[src/rtl/board_row_fetcher_if.sv]
// board_row_fetcher_if: row-load request, board-memory read port and committed-row bus.
interface board_row_fetcher_if #(
  parameter int BOARD_COLS = 10,
  parameter int CELL_W = 16,
  parameter int ADDR_W = 8
);
  logic LD_Row;
  logic [7:0] rowNum;
  logic [ADDR_W-1:0] mem_addr;
  logic mem_rd;
  logic [CELL_W-1:0] mem_rdata;
  logic [CELL_W-1:0] Row [BOARD_COLS];
  logic rowReady;
  logic busy;
  modport slave (input LD_Row, rowNum, mem_rdata, output mem_addr, mem_rd, Row, rowReady, busy);
  modport master (output LD_Row, rowNum, mem_rdata, input mem_addr, mem_rd, Row, rowReady, busy);
endinterface

[src/rtl/board_row_fetcher.sv]
// board_row_fetcher: fetches one board row cell-by-cell into a shadow buffer, then commits it atomically.
// BLANK_OOR_EN: out-of-range rows commit an all-zero row without reading memory (else clamped to the last row).
module board_row_fetcher #(
  parameter int BOARD_ROWS = 20,
  parameter int BOARD_COLS = 10,
  parameter int CELL_W = 16,
  parameter int ADDR_W = 8
) (
  input logic Clk,
  input logic reset,
  board_row_fetcher_if.slave bus
);
  localparam int COL_W = $clog2(BOARD_COLS + 1);
  typedef enum logic [1:0] {IDLE, READ, DRAIN, COMMIT} state_e;
  state_e state_q, state_d;
  logic [COL_W-1:0] col_q, col_d, cap_col_q;
  logic [ADDR_W-1:0] base_q, base_d;
  logic ld_q, rd_q, accept, oor;
  logic [7:0] row_sel;
  logic [CELL_W-1:0] shadow_q [BOARD_COLS];
  logic [CELL_W-1:0] row_q [BOARD_COLS];
  logic [CELL_W-1:0] row_d [BOARD_COLS];
  always_comb begin
    accept = state_q == IDLE && bus.LD_Row && !ld_q;
    oor = 32'(bus.rowNum) >= BOARD_ROWS;
    row_sel = oor ? 8'(BOARD_ROWS - 1) : bus.rowNum;
    state_d = state_q;
    col_d = col_q;
    base_d = base_q;
    case (state_q)
      IDLE: if (accept) begin
`ifdef BLANK_OOR_EN
        state_d = oor ? COMMIT : READ;
`else
        state_d = READ;
`endif
        col_d = '0;
        base_d = ADDR_W'(32'(row_sel) * BOARD_COLS);
      end
      READ: begin
        col_d = col_q + COL_W'(1);
        state_d = col_q == COL_W'(BOARD_COLS - 1) ? DRAIN : READ;
      end
      DRAIN: state_d = COMMIT;
      default: state_d = IDLE;
    endcase
    // The last cell arrives during DRAIN, so it bypasses the shadow into the committed row.
    for (int i = 0; i < BOARD_COLS; i++) begin
      row_d[i] = row_q[i];
      if (state_q == DRAIN) row_d[i] = (rd_q && cap_col_q == COL_W'(i)) ? bus.mem_rdata : shadow_q[i];
`ifdef BLANK_OOR_EN
      if (accept && oor) row_d[i] = '0;
`endif
    end
  end
  always_ff @(posedge Clk) begin
    if (reset) begin
      state_q <= IDLE;
      col_q <= '0;
      base_q <= '0;
      ld_q <= 1'b0;
      rd_q <= 1'b0;
      cap_col_q <= '0;
      shadow_q <= '{default: '0};
      row_q <= '{default: '0};
    end else begin
      state_q <= state_d;
      col_q <= col_d;
      base_q <= base_d;
      ld_q <= bus.LD_Row;
      rd_q <= state_q == READ;
      cap_col_q <= col_q;
      if (rd_q) shadow_q[cap_col_q] <= bus.mem_rdata;
      row_q <= row_d;
    end
  end
  assign bus.mem_rd = state_q == READ;
  assign bus.mem_addr = bus.mem_rd ? base_q + ADDR_W'(col_q) : '0;
  assign bus.rowReady = state_q == COMMIT;
  assign bus.busy = state_q != IDLE;
  assign bus.Row = row_q;
endmodule

[src/flat_wrapper.sv]
// flat-port wrapper written by rule: the top's interface ports become plain ports
module board_row_fetcher_flat 
#(
  parameter int BOARD_ROWS = 20,
  parameter int BOARD_COLS = 10,
  parameter int CELL_W = 16,
  parameter int ADDR_W = 8
)
  (Clk, reset, bus_LD_Row, bus_rowNum, bus_mem_rdata, bus_mem_addr, bus_mem_rd, bus_Row, bus_rowReady, bus_busy);
  board_row_fetcher_if #(.BOARD_COLS(BOARD_COLS), .CELL_W(CELL_W), .ADDR_W(ADDR_W)) bus_i ();
  input logic Clk;
  input logic reset;
  input wire logic [$bits(bus_i.LD_Row)-1:0] bus_LD_Row;
  input wire logic [$bits(bus_i.rowNum)-1:0] bus_rowNum;
  input wire logic [$bits(bus_i.mem_rdata)-1:0] bus_mem_rdata;
  output wire logic [$bits(bus_i.mem_addr)-1:0] bus_mem_addr;
  output wire logic [$bits(bus_i.mem_rd)-1:0] bus_mem_rd;
  output wire logic [$bits(bus_i.Row)-1:0] bus_Row;
  output wire logic [$bits(bus_i.rowReady)-1:0] bus_rowReady;
  output wire logic [$bits(bus_i.busy)-1:0] bus_busy;
  assign bus_i.LD_Row = bus_LD_Row;
  assign bus_i.rowNum = bus_rowNum;
  assign bus_i.mem_rdata = bus_mem_rdata;
  assign bus_mem_addr = bus_i.mem_addr;
  assign bus_mem_rd = bus_i.mem_rd;
  assign bus_Row = {>>{bus_i.Row}};
  assign bus_rowReady = bus_i.rowReady;
  assign bus_busy = bus_i.busy;
  board_row_fetcher #(.BOARD_ROWS(BOARD_ROWS), .BOARD_COLS(BOARD_COLS), .CELL_W(CELL_W), .ADDR_W(ADDR_W)) u_core (.Clk(Clk), .reset(reset), .bus(bus_i));
endmodule
[config.mk]
export PLATFORM = asap7
export DESIGN_NAME = board_row_fetcher_flat
export DESIGN_NICKNAME = d
export VERILOG_FILES = /design/src/rtl/board_row_fetcher_if.sv /design/src/rtl/board_row_fetcher.sv /design/src/flat_wrapper.sv
export SDC_FILE = /design/constraint.sdc
export NUM_CORES = 1
export LEC_CHECK = 0
export BUFFER_PORTS_ARGS = -buffer_cell BUFx2_ASAP7_75t_R
export CORE_MARGIN = 1
export CORE_UTILIZATION = 30
export CORNER = WC
export DETAILED_ROUTE_END_ITERATION = 12
export PLACE_DENSITY_LB_ADDON = 0.12
export SYNTH_ARGS = -nofsm -noshare
export SYNTH_HDL_FRONTEND = slang
export SYNTH_SLANG_ARGS = --single-unit
export TNS_END_PERCENT = 30
[constraint.sdc]
# times in ps, capacitances in fF
create_clock -name Clk -period 440 [get_ports Clk]
set_input_delay 22 -clock Clk [delete_from_list [all_inputs] [get_ports Clk]]
set_output_delay 22 -clock Clk [all_outputs]
set_load 5 [all_outputs]
[asap7_excerpts/config.mk]
# From asap7/config.mk (excerpt)
# A value set with ?= is a default, which the design's own settings replace.
export DONT_USE_CELLS          = *x1p*_ASAP7* *xp*_ASAP7*
export DONT_USE_CELLS          += SDF* ICG*
export IO_PLACER_H             ?= M4
export IO_PLACER_V             ?= M5
export PLACE_DENSITY ?= 0.60
export MIN_ROUTING_LAYER       ?= M2
export MIN_CLK_ROUTING_LAYER   ?= M4
export MAX_ROUTING_LAYER       ?= M7
[asap7_excerpts/tech.lef]
# From asap7/lef/asap7_tech_1x_201209.lef (excerpt)
LAYER M2
  TYPE ROUTING ;
  DIRECTION HORIZONTAL ;
  WIDTH 0.018 ;
  PITCH 0.045 0.036 ;
END M2
LAYER M3
  TYPE ROUTING ;
  DIRECTION VERTICAL ;
  PITCH 0.036 ;
  WIDTH 0.018 ;
END M3
LAYER M4
  TYPE ROUTING ;
  DIRECTION HORIZONTAL ;
  PITCH 0.048 ;
  WIDTH 0.024 ;
END M4
LAYER M5
  TYPE ROUTING ;
  DIRECTION VERTICAL ;
  PITCH 0.048 ;
  WIDTH 0.024 ;
END M5
LAYER M6
  TYPE ROUTING ;
  DIRECTION HORIZONTAL ;
  PITCH 0.064 ;
  WIDTH 0.032 ;
END M6
LAYER M7
  TYPE ROUTING ;
  DIRECTION VERTICAL ;
  PITCH 0.064 ;
  WIDTH 0.032 ;
  TYPE ROUTING ;
  DIRECTION VERTICAL ;
END M7
# From asap7/lef/asap7sc7p5t_28_R_1x_220121a.lef (excerpt)
SITE asap7sc7p5t
  CLASS CORE ;
  SIZE 0.054 BY 0.270 ;
END asap7sc7p5t
[asap7_excerpts/setRC.tcl]
# From asap7/setRC.tcl (excerpt)
# kohm/um and fF/um, for estimates until the routed wires are extracted.
set_layer_rc -layer M2 -resistance 4.62311E-02 -capacitance 1.84542E-01
set_layer_rc -layer M3 -resistance 3.63251E-02 -capacitance 1.53955E-01
set_layer_rc -layer M4 -resistance 2.03083E-02 -capacitance 1.89434E-01
set_layer_rc -layer M5 -resistance 1.93005E-02 -capacitance 1.71593E-01
set_layer_rc -layer M6 -resistance 1.18619E-02 -capacitance 1.76146E-01
set_layer_rc -layer M7 -resistance 1.25311E-02 -capacitance 1.47030E-01
set_wire_rc -signal -resistance 3.23151E-02 -capacitance 1.73323E-01
set_wire_rc -clock -resistance 5.13971E-02 -capacitance 1.44549E-01
[asap7_excerpts/cells.lib]
/* An excerpt, not the whole library; the values are those that the flow read. Cells: for some kinds
   of gate, the type with the most total area after synthesis (run 1). It also covers part of the
   worst setup path after layout (run 1). Delay tables are given for some arcs of that path. Of an
   arc's conditions, only those that set its delay on the path are kept. Units and nominal
   conditions, the same in each file, are given once. Everything else is left out. */
/* asap7/lib/NLDM/asap7sc7p5t_INVBUF_RVT_SS_nldm_220122.lib.gz */
library (asap7sc7p5t_INVBUF_RVT_SS_nldm_211120) {
  delay_model : table_lookup;
  capacitive_load_unit (1,ff);
  leakage_power_unit : "1pW";
  time_unit : "1ps";
  voltage_unit : "1V";
  nom_temperature : 100;
  nom_voltage : 0.63;
  operating_conditions (PVT_0P63V_100C) {
    process : 1;
    temperature : 100;
    voltage : 0.63;
  }
  cell (BUFx2_ASAP7_75t_R) {
    area : 0.0729;
    leakage_power () {
      value : 1885.9;
    }
    pin (Y) {
      direction : output;
      function : "A";
    }
    pin (A) {
      direction : input;
      capacitance : 0.5065;
    }
  }
  cell (INVx1_ASAP7_75t_R) {
    area : 0.04374;
    leakage_power () {
      value : 707.158;
    }
    pin (Y) {
      direction : output;
      function : "!A";
    }
    pin (A) {
      direction : input;
      capacitance : 0.578766;
    }
  }
}
/* asap7/lib/NLDM/asap7sc7p5t_OA_RVT_SS_nldm_211120.lib.gz */
library (asap7sc7p5t_OA_RVT_SS_nldm_211120) {
  cell (OAI22x1_ASAP7_75t_R) {
    area : 0.1458;
    leakage_power () {
      value : 2409.13;
    }
    pin (Y) {
      direction : output;
      function : "(!A1 * !A2) + (!B1 * !B2)";
    }
    pin (A1) {
      direction : input;
      capacitance : 0.986373;
    }
    pin (A2) {
      direction : input;
      capacitance : 1.12479;
    }
    pin (B1) {
      direction : input;
      capacitance : 0.900174;
    }
    pin (B2) {
      direction : input;
      capacitance : 1.03847;
    }
  }
}
/* asap7/lib/NLDM/asap7sc7p5t_SEQ_RVT_SS_nldm_220123.lib */
library (asap7sc7p5t_SEQ_RVT_SS_nldm_220123) {
  cell (DFFHQNx1_ASAP7_75t_R) {
    area : 0.2916;
    leakage_power () {
      value : 3148.24;
    }
    pin (QN) {
      direction : output;
      function : "IQN";
    }
    pin (CLK) {
      direction : input;
      capacitance : 0.446638;
    }
    pin (D) {
      direction : input;
      capacitance : 0.524726;
    }
    ff (IQN,IQNN) {
      clocked_on : "CLK";
      next_state : "!D";
    }
  }
}
/* asap7/lib/NLDM/asap7sc7p5t_SIMPLE_RVT_SS_nldm_211120.lib.gz */
library (asap7sc7p5t_SIMPLE_RVT_SS_nldm_211120) {
  lu_table_template (delay_template_7x7_x1) {
    variable_1 : input_net_transition;
    variable_2 : total_output_net_capacitance;
  }
  cell (MAJx2_ASAP7_75t_R) {
    area : 0.13122;
    pin (Y) {
      direction : output;
      function : "(A * B) + (A * C) + (B * C)";
      timing () {
        related_pin : "A";
        timing_sense : positive_unate;
        timing_type : combinational;
        when : "(B * !C)";
        cell_fall (delay_template_7x7_x1) {
          index_1 ("5, 10, 20, 40, 80, 160, 320");
          index_2 ("1.44, 2.88, 5.76, 11.52, 23.04, 46.08, 92.16");
          values ( \
            "39.2817, 44.7234, 53.5898, 68.9147, 97.5047, 153.59, 265.269", \
            "40.5213, 45.9731, 54.8536, 70.1775, 98.7778, 154.857, 266.541", \
            "43.2577, 48.7086, 57.5784, 72.9175, 101.536, 157.61, 269.294", \
            "49.4732, 54.8446, 63.7099, 79.0635, 107.66, 163.748, 275.431", \
            "60.3541, 65.933, 74.9431, 90.331, 118.93, 175.008, 286.693", \
            "75.2081, 81.106, 90.3998, 106.11, 135.171, 191.331, 302.919", \
            "94.9698, 101.488, 111.406, 127.575, 156.694, 213.178, 325.304" \
          );
        }
      }
    }
    pin (A) {
      direction : input;
      capacitance : 0.55588;
    }
    pin (B) {
      direction : input;
      capacitance : 1.04623;
    }
    pin (C) {
      direction : input;
      capacitance : 0.882621;
    }
  }
  cell (NOR2x1_ASAP7_75t_R) {
    area : 0.08748;
    leakage_power () {
      value : 1352.53;
    }
    pin (Y) {
      direction : output;
      function : "(!A * !B)";
    }
    pin (A) {
      direction : input;
      capacitance : 0.940205;
    }
    pin (B) {
      direction : input;
      capacitance : 0.955654;
    }
  }
  cell (OR4x1_ASAP7_75t_R) {
    area : 0.10206;
    pin (Y) {
      direction : output;
      function : "(A) + (B) + (C) + (D)";
      timing () {
        related_pin : "C";
        timing_sense : positive_unate;
        timing_type : combinational;
        cell_fall (delay_template_7x7_x1) {
          index_1 ("5, 10, 20, 40, 80, 160, 320");
          index_2 ("0.72, 1.44, 2.88, 5.76, 11.52, 23.04, 46.08");
          values ( \
            "55.8305, 62.1563, 72.2673, 88.9718, 118.536, 174.891, 286.385", \
            "56.8317, 63.1459, 73.2411, 89.9646, 119.531, 175.885, 287.384", \
            "58.7006, 65.0076, 75.1061, 91.827, 121.428, 177.756, 289.253", \
            "62.1578, 68.4598, 78.5703, 95.2756, 124.853, 181.19, 292.716", \
            "68.5641, 74.97, 85.1382, 101.969, 131.607, 187.915, 299.43", \
            "77.4539, 84.1589, 94.863, 112.248, 142.525, 199.155, 310.546", \
            "92.0786, 99.2649, 110.555, 128.498, 159.276, 216.44, 328.729" \
          );
        }
      }
    }
    pin (A) {
      direction : input;
      capacitance : 0.553988;
    }
    pin (B) {
      direction : input;
      capacitance : 0.50988;
    }
    pin (C) {
      direction : input;
      capacitance : 0.505853;
    }
    pin (D) {
      direction : input;
      capacitance : 0.524946;
    }
  }
}
=== Word-level counts from Yosys, hierarchy flattened ===
Cells that the tools add are included.

* Output and inout port bits: 171
* Input bits: 27
* Flip-flop bits (word level): 339

* Add/sub/neg operators: 2
* Multipliers: 1
* Bitwise logic cells: 1
* Reductions and logical operators: 20
* Multiplexer cells: 20
* $lt $le $gt $ge: 3
* Equal/unequal tests: 14

{| class="wikitable"
|+ Operators with widths
! kind !! count
|-
| 2-to-1 mux 16 bit || 11
|-
| bitwise mux 160 bit || 1
|-
| demux 16 bit (select 4 bit) || 1
|-
| equality test 4 x 3 -> 1 bit, second input constant || 4
|-
| 2-to-1 mux 8 bit || 2
|-
| logical AND 1 bit || 13
|-
| equality test 4 bit, second input constant || 3
|-
| adder 8 x 4 -> 8 bit || 1
|-
| equality test 4 x 2 -> 1 bit, second input constant || 2
|-
| greater-or-equal comparator 8 x 5 -> 1 bit, second input constant || 1
|-
| multiplier 8 x 3 -> 7 bit, second input constant || 1
|-
| one-hot mux 4 bit (2 select lines) || 1
|-
| one-hot mux 2 bit (3 select lines) || 1
|-
| greater-or-equal comparator 5 bit, second input constant || 1
|-
| less-than comparator 5 x 1 -> 1 bit, second input constant || 1
|-
| inverter 4 -> 5 bit || 1
|-
| adder 4 x 1 -> 4 bit, second input constant || 1
|-
| equality test 2 bit, second input constant || 2
|-
| equality test 4 x 1 -> 1 bit, second input constant || 1
|-
| logical NOT 4 bit || 1
|-
| 2-to-1 mux 2 bit || 2
|-
| 2-to-1 mux 4 bit || 1
|-
| AND reduction 2 bit || 2
|-
| nonzero test 2 bit || 2
|-
| 4 further kinds || 4
|}

=== Longest topological paths before layout ===
Gate-level depths: netlist (run 1).

* Word-level depth: 6
* Depth in mapped cells: 8

=== Worst setup path after synthesis (run 1) ===
No wires, ideal clock.

* Path type: register -> output
* From: reg u_core.col_q[2]
* To: out bus_mem_addr[7]
* Buffers on the path: 0
* Stages on the path, launching flop included: 7
* Arrival time: 397.4 ps
* Required time: 418.0 ps
* Slack: 20.6 ps
* Path through: DFFHQNx1 > INVx1 > FAx1 > MAJx2 > OR4x1 > XNOR2x2 > AND2x2

* Cells in the longest elaborated chain, start to end: 2

{| class="wikitable"
|+ Ends and longest elaborated chain
! element !! line !! text
|-
| from (decl) || board_row_fetcher.sv:16 || <nowiki>logic [COL_W-1:0] col_q, col_d, cap_col_q;</nowiki>
|-
| from (signal assigned) || board_row_fetcher.sv:68 || <nowiki>col_q <= col_d;</nowiki>
|-
| adder 8 x 4 -> 8 bit || board_row_fetcher.sv:78 || <nowiki>assign bus.mem_addr = bus.mem_rd ? base_q + ADDR_W'(col_q) : '0;</nowiki>
|-
| 2-to-1 mux 8 bit || board_row_fetcher.sv:78 ||
|-
| to (decl) || flat_wrapper.sv:16 || <nowiki>output wire logic [$bits(bus_i.mem_addr)-1:0] bus_mem_addr;</nowiki>
|}

Every way passes these cells.

=== Final worst setup path (run 1) ===
* From: reg u_core.base_q[1]
* To: out bus_mem_addr[7]

* Cells in the longest elaborated chain, start to end: 2

{| class="wikitable"
|+ Ends and longest elaborated chain
! element !! line !! text
|-
| from (decl) || board_row_fetcher.sv:17 || <nowiki>logic [ADDR_W-1:0] base_q, base_d;</nowiki>
|-
| from (signal assigned) || board_row_fetcher.sv:69 || <nowiki>base_q <= base_d;</nowiki>
|-
| adder 8 x 4 -> 8 bit || board_row_fetcher.sv:78 ||
|-
| 2-to-1 mux 8 bit || board_row_fetcher.sv:78 ||
|}

Every way passes these cells.

=== The excerpt's cells in the synthesized netlist (run 1) ===
{| class="wikitable"
|+ Cells by type
! cell !! count !! area of all instances (µm²)
|-
| DFFHQNx1 || 339 || 98.852
|-
| OAI22x1 || 113 || 16.475
|-
| NOR2x1 || 143 || 12.510
|-
| INVx1 || 212 || 9.273
|-
| BUFx2 || 124 || 9.040
|-
| OR4x1 || 23 || 2.347
|-
| MAJx2 || 2 || 0.262
|-
| other types (25) || 514 || 50.884
|-
| all cells || 1470 || 199.644
|}

=== Slew, load and delay along the final worst setup path (run 1) ===
With extracted wires. A load is pins plus wire; the timer also models wire resistance, so a delay can differ from the table's value at that load.

* Path type: register -> output
* Launch clock arrival: 129.1 ps

{| class="wikitable"
|+ Arcs
! cell !! arc !! edge in and out !! input wire delay (ps) !! input slew (ps) !! output load (fF) !! cell delay (ps) !! output arrival (ps)
|-
| DFFHQNx1 || CLK to QN || rise to fall || 0.0 || 23.3 || 1.67 || 85.8 || 215.0
|-
| NOR2x1 || B to Y || fall to rise || 0.1 || 42.7 || 1.46 || 27.5 || 242.6
|-
| FAx1 || CI to CON || rise to fall || 0.1 || 34.5 || 1.27 || 34.8 || 277.4
|-
| MAJx2 || A to Y || fall to fall || 0.1 || 44.9 || 1.90 || 52.5 || 330.0
|-
| OR4x1 || C to Y || fall to fall || 0.2 || 22.7 || 1.43 || 65.3 || 395.5
|-
| XNOR2x2 || B to Y || fall to rise || 0.2 || 31.0 || 0.63 || 46.9 || 442.6
|-
| AND2x2 || B to Y || rise to rise || 0.1 || 14.1 || 1.16 || 29.8 || 472.5
|-
| BUFx6f || A to Y || rise to rise || 0.1 || 16.7 || 5.21 || 27.7 || 500.2
|}

* Arrival time: 500.8 ps
* Required time: 418.0 ps
* Slack: -82.8 ps

==> results.json, run 1 <==
{
  "r2r-start": "u_core.cap_col_q[2]",
  "grt_first_pass_wirelength_um": 7490,
  "area_delta_synth_final_pct": 12.8,
  "fin_crit_ps": 523,
  "wl_um": 5200,
  "synth_common_cells": "DFFHQNx1, INVx1, NOR2x1",
  "htree_levels": 1,
  "p_switching_mw": 0.313,
  "portBuffers": 197,
  "max_freq_mhz": 1910,
  "syn_area_um2": 200,
  "ff2ff_path_depth": 5,
  "syn_area_per_cell_um2": 0.136,
  "synth_cell_types": 32,
  "place_hpwl_um": 3430,
  "power.density_mw_per_mm2": 6050,
  "fill_cells": 3283,
  "post-place-cells": 1787,
  "p_int_mw": 1.05,
  "vias_per_cell": 7.22,
  "grt_use_total": 0.0781,
  "clock-root-buffer": "BUFx8",
  "start_kind": "flop",
  "fp-row-count": 95,
  "path_clk_slew_ps": 24,
  "synth_nets": 1499,
  "dr.pass1.iters": 4,
  "cpMaxStageDelayCell": "DFFHQNx1",
  "stdcell_count": 1869,
  "drc": 0,
  "nets": 1648,
  "p_clk_frac": 0.405,
  "cap_violations": 0,
  "final_max_slew_viol_count": 0,
  "drt-wirelength-per-cell_um": 2.78,
  "drt_iter0_drc": 235,
  "cts_sinks": 339,
  "violations": "setup timing",
  "clk_latency_ps": 129,
  "ys_ff_latch": 339,
  "gp_congestion": 0.550,
  "grt_pass1_vias": 12100,
  "hold_viol": 0,
  "fp.dieH_um": 27.8,
  "grt_max_degree": 56,
  "worstSetupEndpointType": "primary output",
  "synth.most_common_cell": "DFFHQNx1",
  "hp-class": "primary input to flop",
  "multi_input_area_um2": 78.6,
  "endpoint": "bus_mem_addr[7]",
  "antenna_left": 0,
  "synthCells": 1470,
  "p_comb_frac": 0.059,
  "setup_ws_ps": -82.8,
  "cts_tree": "built",
  "die_area_um2": 773,
  "yosysWarningCount": 1,
  "cts_buffers": 21,
  "fin_util": 0.341,
  "vias": 13500,
  "ys_seq_area_frac": 0.495,
  "critPathTopFamily": "simple AND/OR/NAND/NOR gates",
  "finalSetupViolCount": 5,
  "status": "complete, but fails checks",
  "reg2reg_to": "u_core.bus.Row[41]",
  "tns_ps": -287,
  "ff2ff_setup_slack_ps": 14,
  "core_um2": 661,
  "antennaDiodeCount": 0,
  "drive_above_1_share": 0.258,
  "rsz0062_at_grt": "true",
  "ios": 198,
  "arrival_ps": 501,
  "holdWs_ps": 6.74,
  "crit_path_max_incr_delay_ps": 86,
  "switching_share": 0.229,
  "crit_type": "flop to primary output",
  "path_buf_inv": 1,
  "final-seq-area_um2": 98.9,
  "clockBufferDepth": 3,
  "vdd_ir_drop_max_v": 0.00242,
  "fin_crit_sh": 1.19,
  "fp.dieW_um": 27.8,
  "cp_cell_sequence": "NOR2x1, FAx1, MAJx2, OR4x1, XNOR2x2, AND2x2, BUFx6f",
  "yosysTopAreaCell": "DFFHQNx1",
  "synthArstFlopShare": 0,
  "power.total_mw": 1.36,
  "overflow": 0,
  "cp.required_ps": 418,
  "seq_power_share": 0.536,
  "slew_headroom": 0.302,
  "synth_top_cell_area_share": 0.495,
  "skew_ps": 11.9,
  "initial_utilization": 0.302,
  "critical_path_depth": 7,
  "startpoint": "u_core.base_q[1]",
  "power_leakage_nw": 2970,
  "crit_fanout": 3,
  "synth_flop_cell": "DFFHQNx1",
  "worst_pin_slew_ps": 223,
  "synth_area_leaders": "DFFHQNx1, OAI22x1, NOR2x1, INVx1, BUFx2"
}
## per-layer routing
layer,GRT usage,wire length (um)
M2,0.197,2310
M3,0.149,2370
M4,0.0180,339
M5,0.0174,172
M6,0,0
M7,0,0
## tightest hold or removal path, cell delays in order
cell and delay [ps]:
BUFx2 23, BUFx2 37, NOR2x1 18, AO22x1 37
OAI22x1 16
## placed cells by master (no fill, tap or decap), types with 2 or more instances in the layout
cell type and count:
INVx1 208, AO22x1 16, NAND2x1 56, OR3x1 13, BUFx2 255, INVx2 4
BUFx16f 18, AOI21x1 3, AND4x1 17, DFFHQNx3 2, XNOR2x2 3, BUFx10 2
BUFx8 4, BUFx5 4, INVx3 3, OAI22x1 113, AO221x1 2, OR4x1 23
AO32x1 49, BUFx4f 6, MAJx2 2, AND2x2 12, AND5x1 51, OA21x2 4
OR5x1 3, OAI21x1 17, BUFx3 19, AND3x1 73, OA211x2 7, DFFHQNx1 335
NOR2x1 143, FAx1 2, DFFHQNx2 2, OR2x2 52, AO21x1 83, BUFx6f 14
## cell families (layout without fill, tap and decap cells)
| kind of cell | after synthesis | after routing | share of synthesized area |
|---|---|---|---|
| AND/OR/NAND/NOR | 448 | 448 | 0.208 |
| AO/OA/AOI/OAI | 296 | 296 | 0.179 |
| adder cells (fa/ha/maj) | 4 | 4 | 0.00336 |
| flip-flops | 339 | 339 | 0.495 |
| XOR/XNOR | 4 | 4 | 0.00321 |
| buffers and inverters | 379 | 540 | 0.112 |
## how the worst min path moves through the flow
stage / start / slack, ps / to / cells after the start
6_report: bus_mem_rdata[15] / 7 / u_core.bus.Row[111] / 5
2_1_floorplan: bus_LD_Row / 33 / u_core.ld_q / 1
3_5_place_dp: bus_LD_Row / 64 / u_core.ld_q / 2
3_3_place_gp: bus_LD_Row / 63 / u_core.ld_q / 2
5_1_grt: bus_mem_rdata[5] / 0.7 / u_core.shadow_q[117] / 4
4_1_cts: bus_mem_rdata[14] / 0.004 / u_core.shadow_q[94] / 4
## final cells by class
type | count | share of cell area
flip-flops and latches | 339 | 0.439
multi-input cells | 752 | 0.349
repair buffers | 292 | 0.101
inverters | 213 | 0.0417
clock buffers | 31 | 0.0351
well taps | 238 | 0.0308
clock inverters | 4 | 0.00272
## timing repair
action | CTS | global route
setup buffers | 1 | 4
setup endpoints to repair | 7 | 98
hold endpoints to repair | 146 | 3
gates resized for setup | 10 | 11
pin swaps | 6 | 2
hold buffers | 39 | 3
## registers in the layout (all words and copies together), names as in the netlist
register,count
u_core.shadow_q,160
u_core.bus.Row,160
u_core.ld_q,1
u_core.col_q,4
u_core.cap_col_q,4
u_core.rd_q,1
u_core.state_q,2
u_core.base_q,7
## through the flow
stage	instance area, um2	setup slack, ps
4_1_cts	225	-98.5
2_1_floorplan	200	20.6
3_5_place_dp	213	15.5
5_1_grt	225	-106
6_report	225	-82.8
3_3_place_gp	213	19.6
## power groups by stage
stage          combinational (mW)  sequential [mW]  clock, mW
4_1_cts                    0.0797            0.731      0.563
2_1_floorplan              0.0560            0.754          0
3_3_place_gp               0.0744            0.755          0
6_report                   0.0804            0.731      0.552
5_1_grt                    0.0846            0.730      0.583
3_5_place_dp               0.0743            0.755          0
(Power assumes the default switching activity.)
==> run 2: changes to the inputs <==
--- a/config.mk
+++ b/config.mk
@@ -6,11 +6,13 @@
 export NUM_CORES = 1
 export LEC_CHECK = 0
 export BUFFER_PORTS_ARGS = -buffer_cell BUFx2_ASAP7_75t_R
+export CAP_MARGIN = 20
 export CORE_MARGIN = 1
 export CORE_UTILIZATION = 30
 export CORNER = WC
 export DETAILED_ROUTE_END_ITERATION = 12
 export PLACE_DENSITY_LB_ADDON = 0.12
+export REMOVE_ABC_BUFFERS = 1
 export SYNTH_ARGS = -nofsm -noshare
 export SYNTH_HDL_FRONTEND = slang
 export SYNTH_SLANG_ARGS = --single-unit
==> run 2 against run 1 <==
Against the previous run:
- the run still ends with setup timing unresolved
- global-route usage down 0.14 points
- first-iteration DRC count down 0.43%
- clock skew down 0.70 ps
==> results.json, run 2 (synthesis results as in run 1) <==
{
  "status": "complete, but fails checks",
  "violations": "setup timing",
  "wl_um": 5040,
  "fin_crit_ps": 520,
  "layout_common_cells": "DFFHQNx1, BUFx2, INVx1",
  "skew_ps": 11.2,
  "layout_commonest_cell": "DFFHQNx1",
  "cts_tree": "built",
  "max_freq_mhz": 1920,
  "crit_fanout": 3,
  "start_kind": "flop",
  "hold_viol": 0,
  "nets": 1665,
  "drt_iter0_drc": 234,
  "vias_per_cell": 7.19,
  "hp-class": "primary input to flop",
  "grt_use_total": 0.0767,
  "ff2ff_setup_slack_ps": 9,
  "r2r-start": "u_core.cap_col_q[1]",
  "path_clk_slew_ps": 22,
  "initial_utilization": 0.302,
  "power_leakage_nw": 3000,
  "holdWs_ps": 3.49,
  "core_um2": 661,
  "overflow": 0,
  "crit_type": "flop to primary output",
  "pre_cts_slack_ps": 10.4,
  "fin_util": 0.344,
  "slew_headroom": 0.304,
  "worst_pin_slew_ps": 223,
  "arrival_ps": 498,
  "startpoint": "u_core.base_q[1]",
  "fin_crit_sh": 1.18,
  "ios": 198,
  "cts_buffers": 21,
  "fp-row-count": 95,
  "cap_violations": 0,
  "place_hpwl_um": 3340,
  "fp.dieH_um": 27.8,
  "gp_congestion": 0.549,
  "reg2reg_to": "u_core.bus.Row[87]",
  "setup_ws_ps": -79.8,
  "antennaDiodeCount": 0,
  "dr.pass1.iters": 4,
  "cp.required_ps": 418,
  "clock-root-buffer": "BUFx8",
  "drt-wirelength-per-cell_um": 2.67,
  "portBuffers": 197,
  "die_area_um2": 773,
  "cts_sinks": 339,
  "vias": 13600,
  "worstSetupEndpointType": "primary output",
  "area_delta_synth_final_pct": 13.7,
  "htree_levels": 1,
  "grt_max_degree": 58,
  "fp.dieW_um": 27.8,
  "drive_above_1_share": 0.267,
  "clk_latency_ps": 129,
  "final_max_slew_viol_count": 0,
  "grt_pass1_vias": 12600,
  "drc": 0,
  "clockBufferDepth": 3,
  "vdd_ir_drop_max_v": 0.00270,
  "power.density_mw_per_mm2": 6080,
  "antenna_left": 0,
  "ff2ff_path_depth": 5,
  "finalSetupViolCount": 5,
  "grt_first_pass_wirelength_um": 7470,
  "rsz0062_at_grt": "true",
  "endpoint": "bus_mem_addr[7]"
}
==> run 2: cell types whose count changed in the layout (fill, tap and decap cells not counted), sizes merged <==
| cell | delta |
|---|---|
| BUF | +18 |
| INV | +1 |
==> run 2: repair_timing <==
| action | in CTS | in global routing |
|---|---|---|
| pin swaps | 6 | 3 |
| endpoints found under the setup margin | 9 | 44 |
| setup buffers | 1 | 6 |
| resized for setup | 14 | 10 |
| endpoints found under the hold margin | 170 | 1 |
| hold buffers | 55 | 1 |
==> run 2: area by class of cell <==
class                           instances  area, um2
Multi-Input combinational cell        752       78.7
Clock inverter                          5      0.729
Tap cell                              238       6.94
Clock buffer                           32       8.14
Timing Repair Buffer                  309       24.1
Fill cell                            3245        434
Inverter                              213       9.45
Sequential cell                       339       98.9
==> run 2: worst max-delay path, stage by stage, from the launching register on <==
cell      delay (ps)
DFFHQNx1          84
NOR2x1            30
FAx1              36
MAJx2             53
OR4x1             64
XNOR2x2           46
AND2x4            29
BUFx6f            28
==> run 2: per-stage QoR <==
stage | cells | total power [mW] | TNS (ps) | instance area (um2)
after CTS | 1881 | 1.39 | -407 | 226
after global placement | 1788 | 0.828 | 0 | 213
after global routing | 1888 | 1.41 | -440 | 227
after detailed placement | 1788 | 0.828 | 0 | 213
final | 1888 | 1.38 | -301 | 227
after floorplan | 1304 | 0.796 | -144505 | 187
==> run 2: report_power, final <==
group | switching (mW) | internal [mW] | leakage (nW)
combinational | 0.0525 | 0.0263 | 1970
clock | 0.262 | 0.307 | 182
sequential | 0.00337 | 0.727 | 856
==> run 2: how the worst min path moves through the flow <==
stage,slack (ps),start,cells past startpoint,end
2_1_floorplan,13,reset,1,u_core.col_q[1]
3_3_place_gp,66,reset,2,u_core.shadow_q[22]
4_1_cts,0.2,bus_mem_rdata[1],5,u_core.bus.Row[97]
5_1_grt,1,bus_mem_rdata[15],5,u_core.bus.Row[111]
6_report,3,bus_mem_rdata[2],5,u_core.bus.Row[98]
3_5_place_dp,66,reset,2,u_core.shadow_q[22]
==> run 2: metal layers <==
metal	up-vias	wire [um]	GRT usage
M5	0	157	0.0159
M7	-	0	0
M2	7621	2250	0.189
M1	5243	-	-
M6	0	0	0
M3	557	2350	0.153
M4	152	282	0.0155
==> run 3: changes to the inputs <==
--- a/config.mk
+++ b/config.mk
@@ -13,6 +13,7 @@
 export DETAILED_ROUTE_END_ITERATION = 12
 export PLACE_DENSITY_LB_ADDON = 0.12
 export REMOVE_ABC_BUFFERS = 1
+export SETUP_SLACK_MARGIN = 20.0
 export SYNTH_ARGS = -nofsm -noshare
 export SYNTH_HDL_FRONTEND = slang
 export SYNTH_SLANG_ARGS = --single-unit
==> run 3 against run 2 <==
Against the previous run:
- the flow still finishes with violations (setup timing)
- first-iteration DRC count up 14%
- count of clock-buffer cells in the layout unchanged
- combinational power up 1%
- non-clock buffer count up 2
- sequential share of layout area down 0.12 points
- largest power group unchanged
==> results.json, run 3 (synthesis results as in run 1) <==
{
  "status": "complete, but fails checks",
  "violations": "setup timing",
  "power_leakage_nw": 3020,
  "power.density_mw_per_mm2": 6070,
  "fin_crit_sh": 1.18,
  "antennaDiodeCount": 0,
  "core_um2": 661,
  "grt_use_total": 0.0768,
  "clockBufferDepth": 3,
  "vdd_ir_drop_max_v": 0.00271,
  "antenna_left": 0,
  "finalSetupViolCount": 5,
  "power.total_mw": 1.38,
  "grt_pass1_vias": 12700,
  "clk_latency_ps": 129,
  "drt_iter0_drc": 266,
  "vias": 13700,
  "crit_path_max_incr_delay_ps": 84,
  "htree_levels": 1,
  "fp.dieW_um": 27.8,
  "cp_cell_sequence": "NOR2x1, FAx1, MAJx2, OR4x1, XNOR2x2, AND2x4, BUFx6f",
  "holdWs_ps": 3.93,
  "grt_max_degree": 58,
  "fin_crit_ps": 520,
  "nets": 1667,
  "die_area_um2": 773,
  "layout_commonest_cell": "DFFHQNx1",
  "fill_cells": 3230,
  "setup_ws_ps": -79.7,
  "drive_above_1_share": 0.272,
  "area_delta_synth_final_pct": 14.0,
  "wl_um": 5040,
  "drc": 0,
  "clock-root-buffer": "BUFx8",
  "max_freq_mhz": 1920,
  "drt-wirelength-per-cell_um": 2.67,
  "gp_congestion": 0.549,
  "cpMaxStageDelayCell": "DFFHQNx1",
  "initial_utilization": 0.302,
  "ios": 198,
  "fp.dieH_um": 27.8,
  "layout_common_cells": "DFFHQNx1, BUFx2, INVx1",
  "vias_per_cell": 7.22,
  "arrival_ps": 498,
  "critPathTopFamily": "simple AND/OR/NAND/NOR gates",
  "rsz0062_at_grt": "true",
  "cts_buffers": 21,
  "portBuffers": 197,
  "hp-class": "primary input to flop",
  "fp-row-count": 95,
  "cap_violations": 0,
  "path_buf_inv": 1,
  "cts_tree": "built",
  "skew_ps": 11.7,
  "dr.pass1.iters": 4,
  "path_clk_slew_ps": 22,
  "hold_viol": 0,
  "crit_type": "flop to primary output",
  "final_max_slew_viol_count": 0,
  "cp.required_ps": 418,
  "start_kind": "flop",
  "grt_first_pass_wirelength_um": 7480,
  "worstSetupEndpointType": "primary output",
  "place_hpwl_um": 3340,
  "crit_fanout": 3,
  "overflow": 0,
  "cts_sinks": 339,
  "worst_pin_slew_ps": 222,
  "slew_headroom": 0.308
}
## run 3: final timing paths
check | start | endpoint | slack (ps) | cells after the start
min | bus_mem_rdata[2] | u_core.bus.Row[98] | 4 | 5
max | u_core.base_q[1] | bus_mem_addr[7] | -80 | 7
max reg2reg | u_core.cap_col_q[0] | u_core.bus.Row[35] | 31 | 5
min reg2reg | u_core.bus.Row[2] | u_core.bus.Row[2] | 76 | 1
## run 3: worst reg2reg max path: cells and delay by family (launching register included)
| kind | cells | stage delay [ps] |
|---|---|---|
| AOI/OAI and AO/OA | 1 | 44 |
| buffers and inverters | 2 | 89 |
| and+or+nand+nor | 2 | 141 |
| DFF | 1 | 128 |
## run 3: report_power, final
part           switching [mW]  internal [mW]  leakage (nW)
combinational          0.0531         0.0266          1980
clock                   0.262          0.307           182
sequential            0.00311          0.727           856
total                   0.318           1.06          3020
## run 3: layer usage
metal	up-vias	GRT usage	routed length [um]
M1	5247	-	-
M2	7672	0.191	2260
M3	580	0.153	2350
M4	152	0.0139	266
M5	2	0.0159	156
M6	2	0	0
M7	-	0	3
## run 3: through the flow
stage          setup TNS (ps)  setup WS [ps]  instances   util  cell area (um2)
4_1_cts                  -396           -108       1884  0.343              227
2_1_floorplan         -144505           -773       1304      -              187
5_1_grt                  -438           -104       1890  0.345              228
6_report                 -299          -79.7       1890  0.345              228
3_3_place_gp                0           6.52       1788  0.322              213
3_5_place_dp                0           10.4       1788  0.322              213
## run 3: cell type report
| type | count | area, um2 | share of cell area |
|---|---|---|---|
| Sequential cell | 339 | 98.9 | 0.435 |
| Multi-Input combinational cell | 752 | 78.9 | 0.347 |
| Timing Repair Buffer | 311 | 24.5 | 0.108 |
| Inverter | 213 | 9.46 | 0.0416 |
| Clock buffer | 32 | 8.14 | 0.0357 |
| Tap cell | 238 | 6.94 | 0.0305 |
| Clock inverter | 5 | 0.729 | 0.00320 |
## run 3: repair_timing
item,4_1_cts,5_1_grt
endpoints found under the hold margin,170,1
gates resized for setup,18,16
pin swaps,6,8
gates cloned,0,0
hold buffers,54,1
endpoints found under the setup margin,68,162
setup buffers,5,5
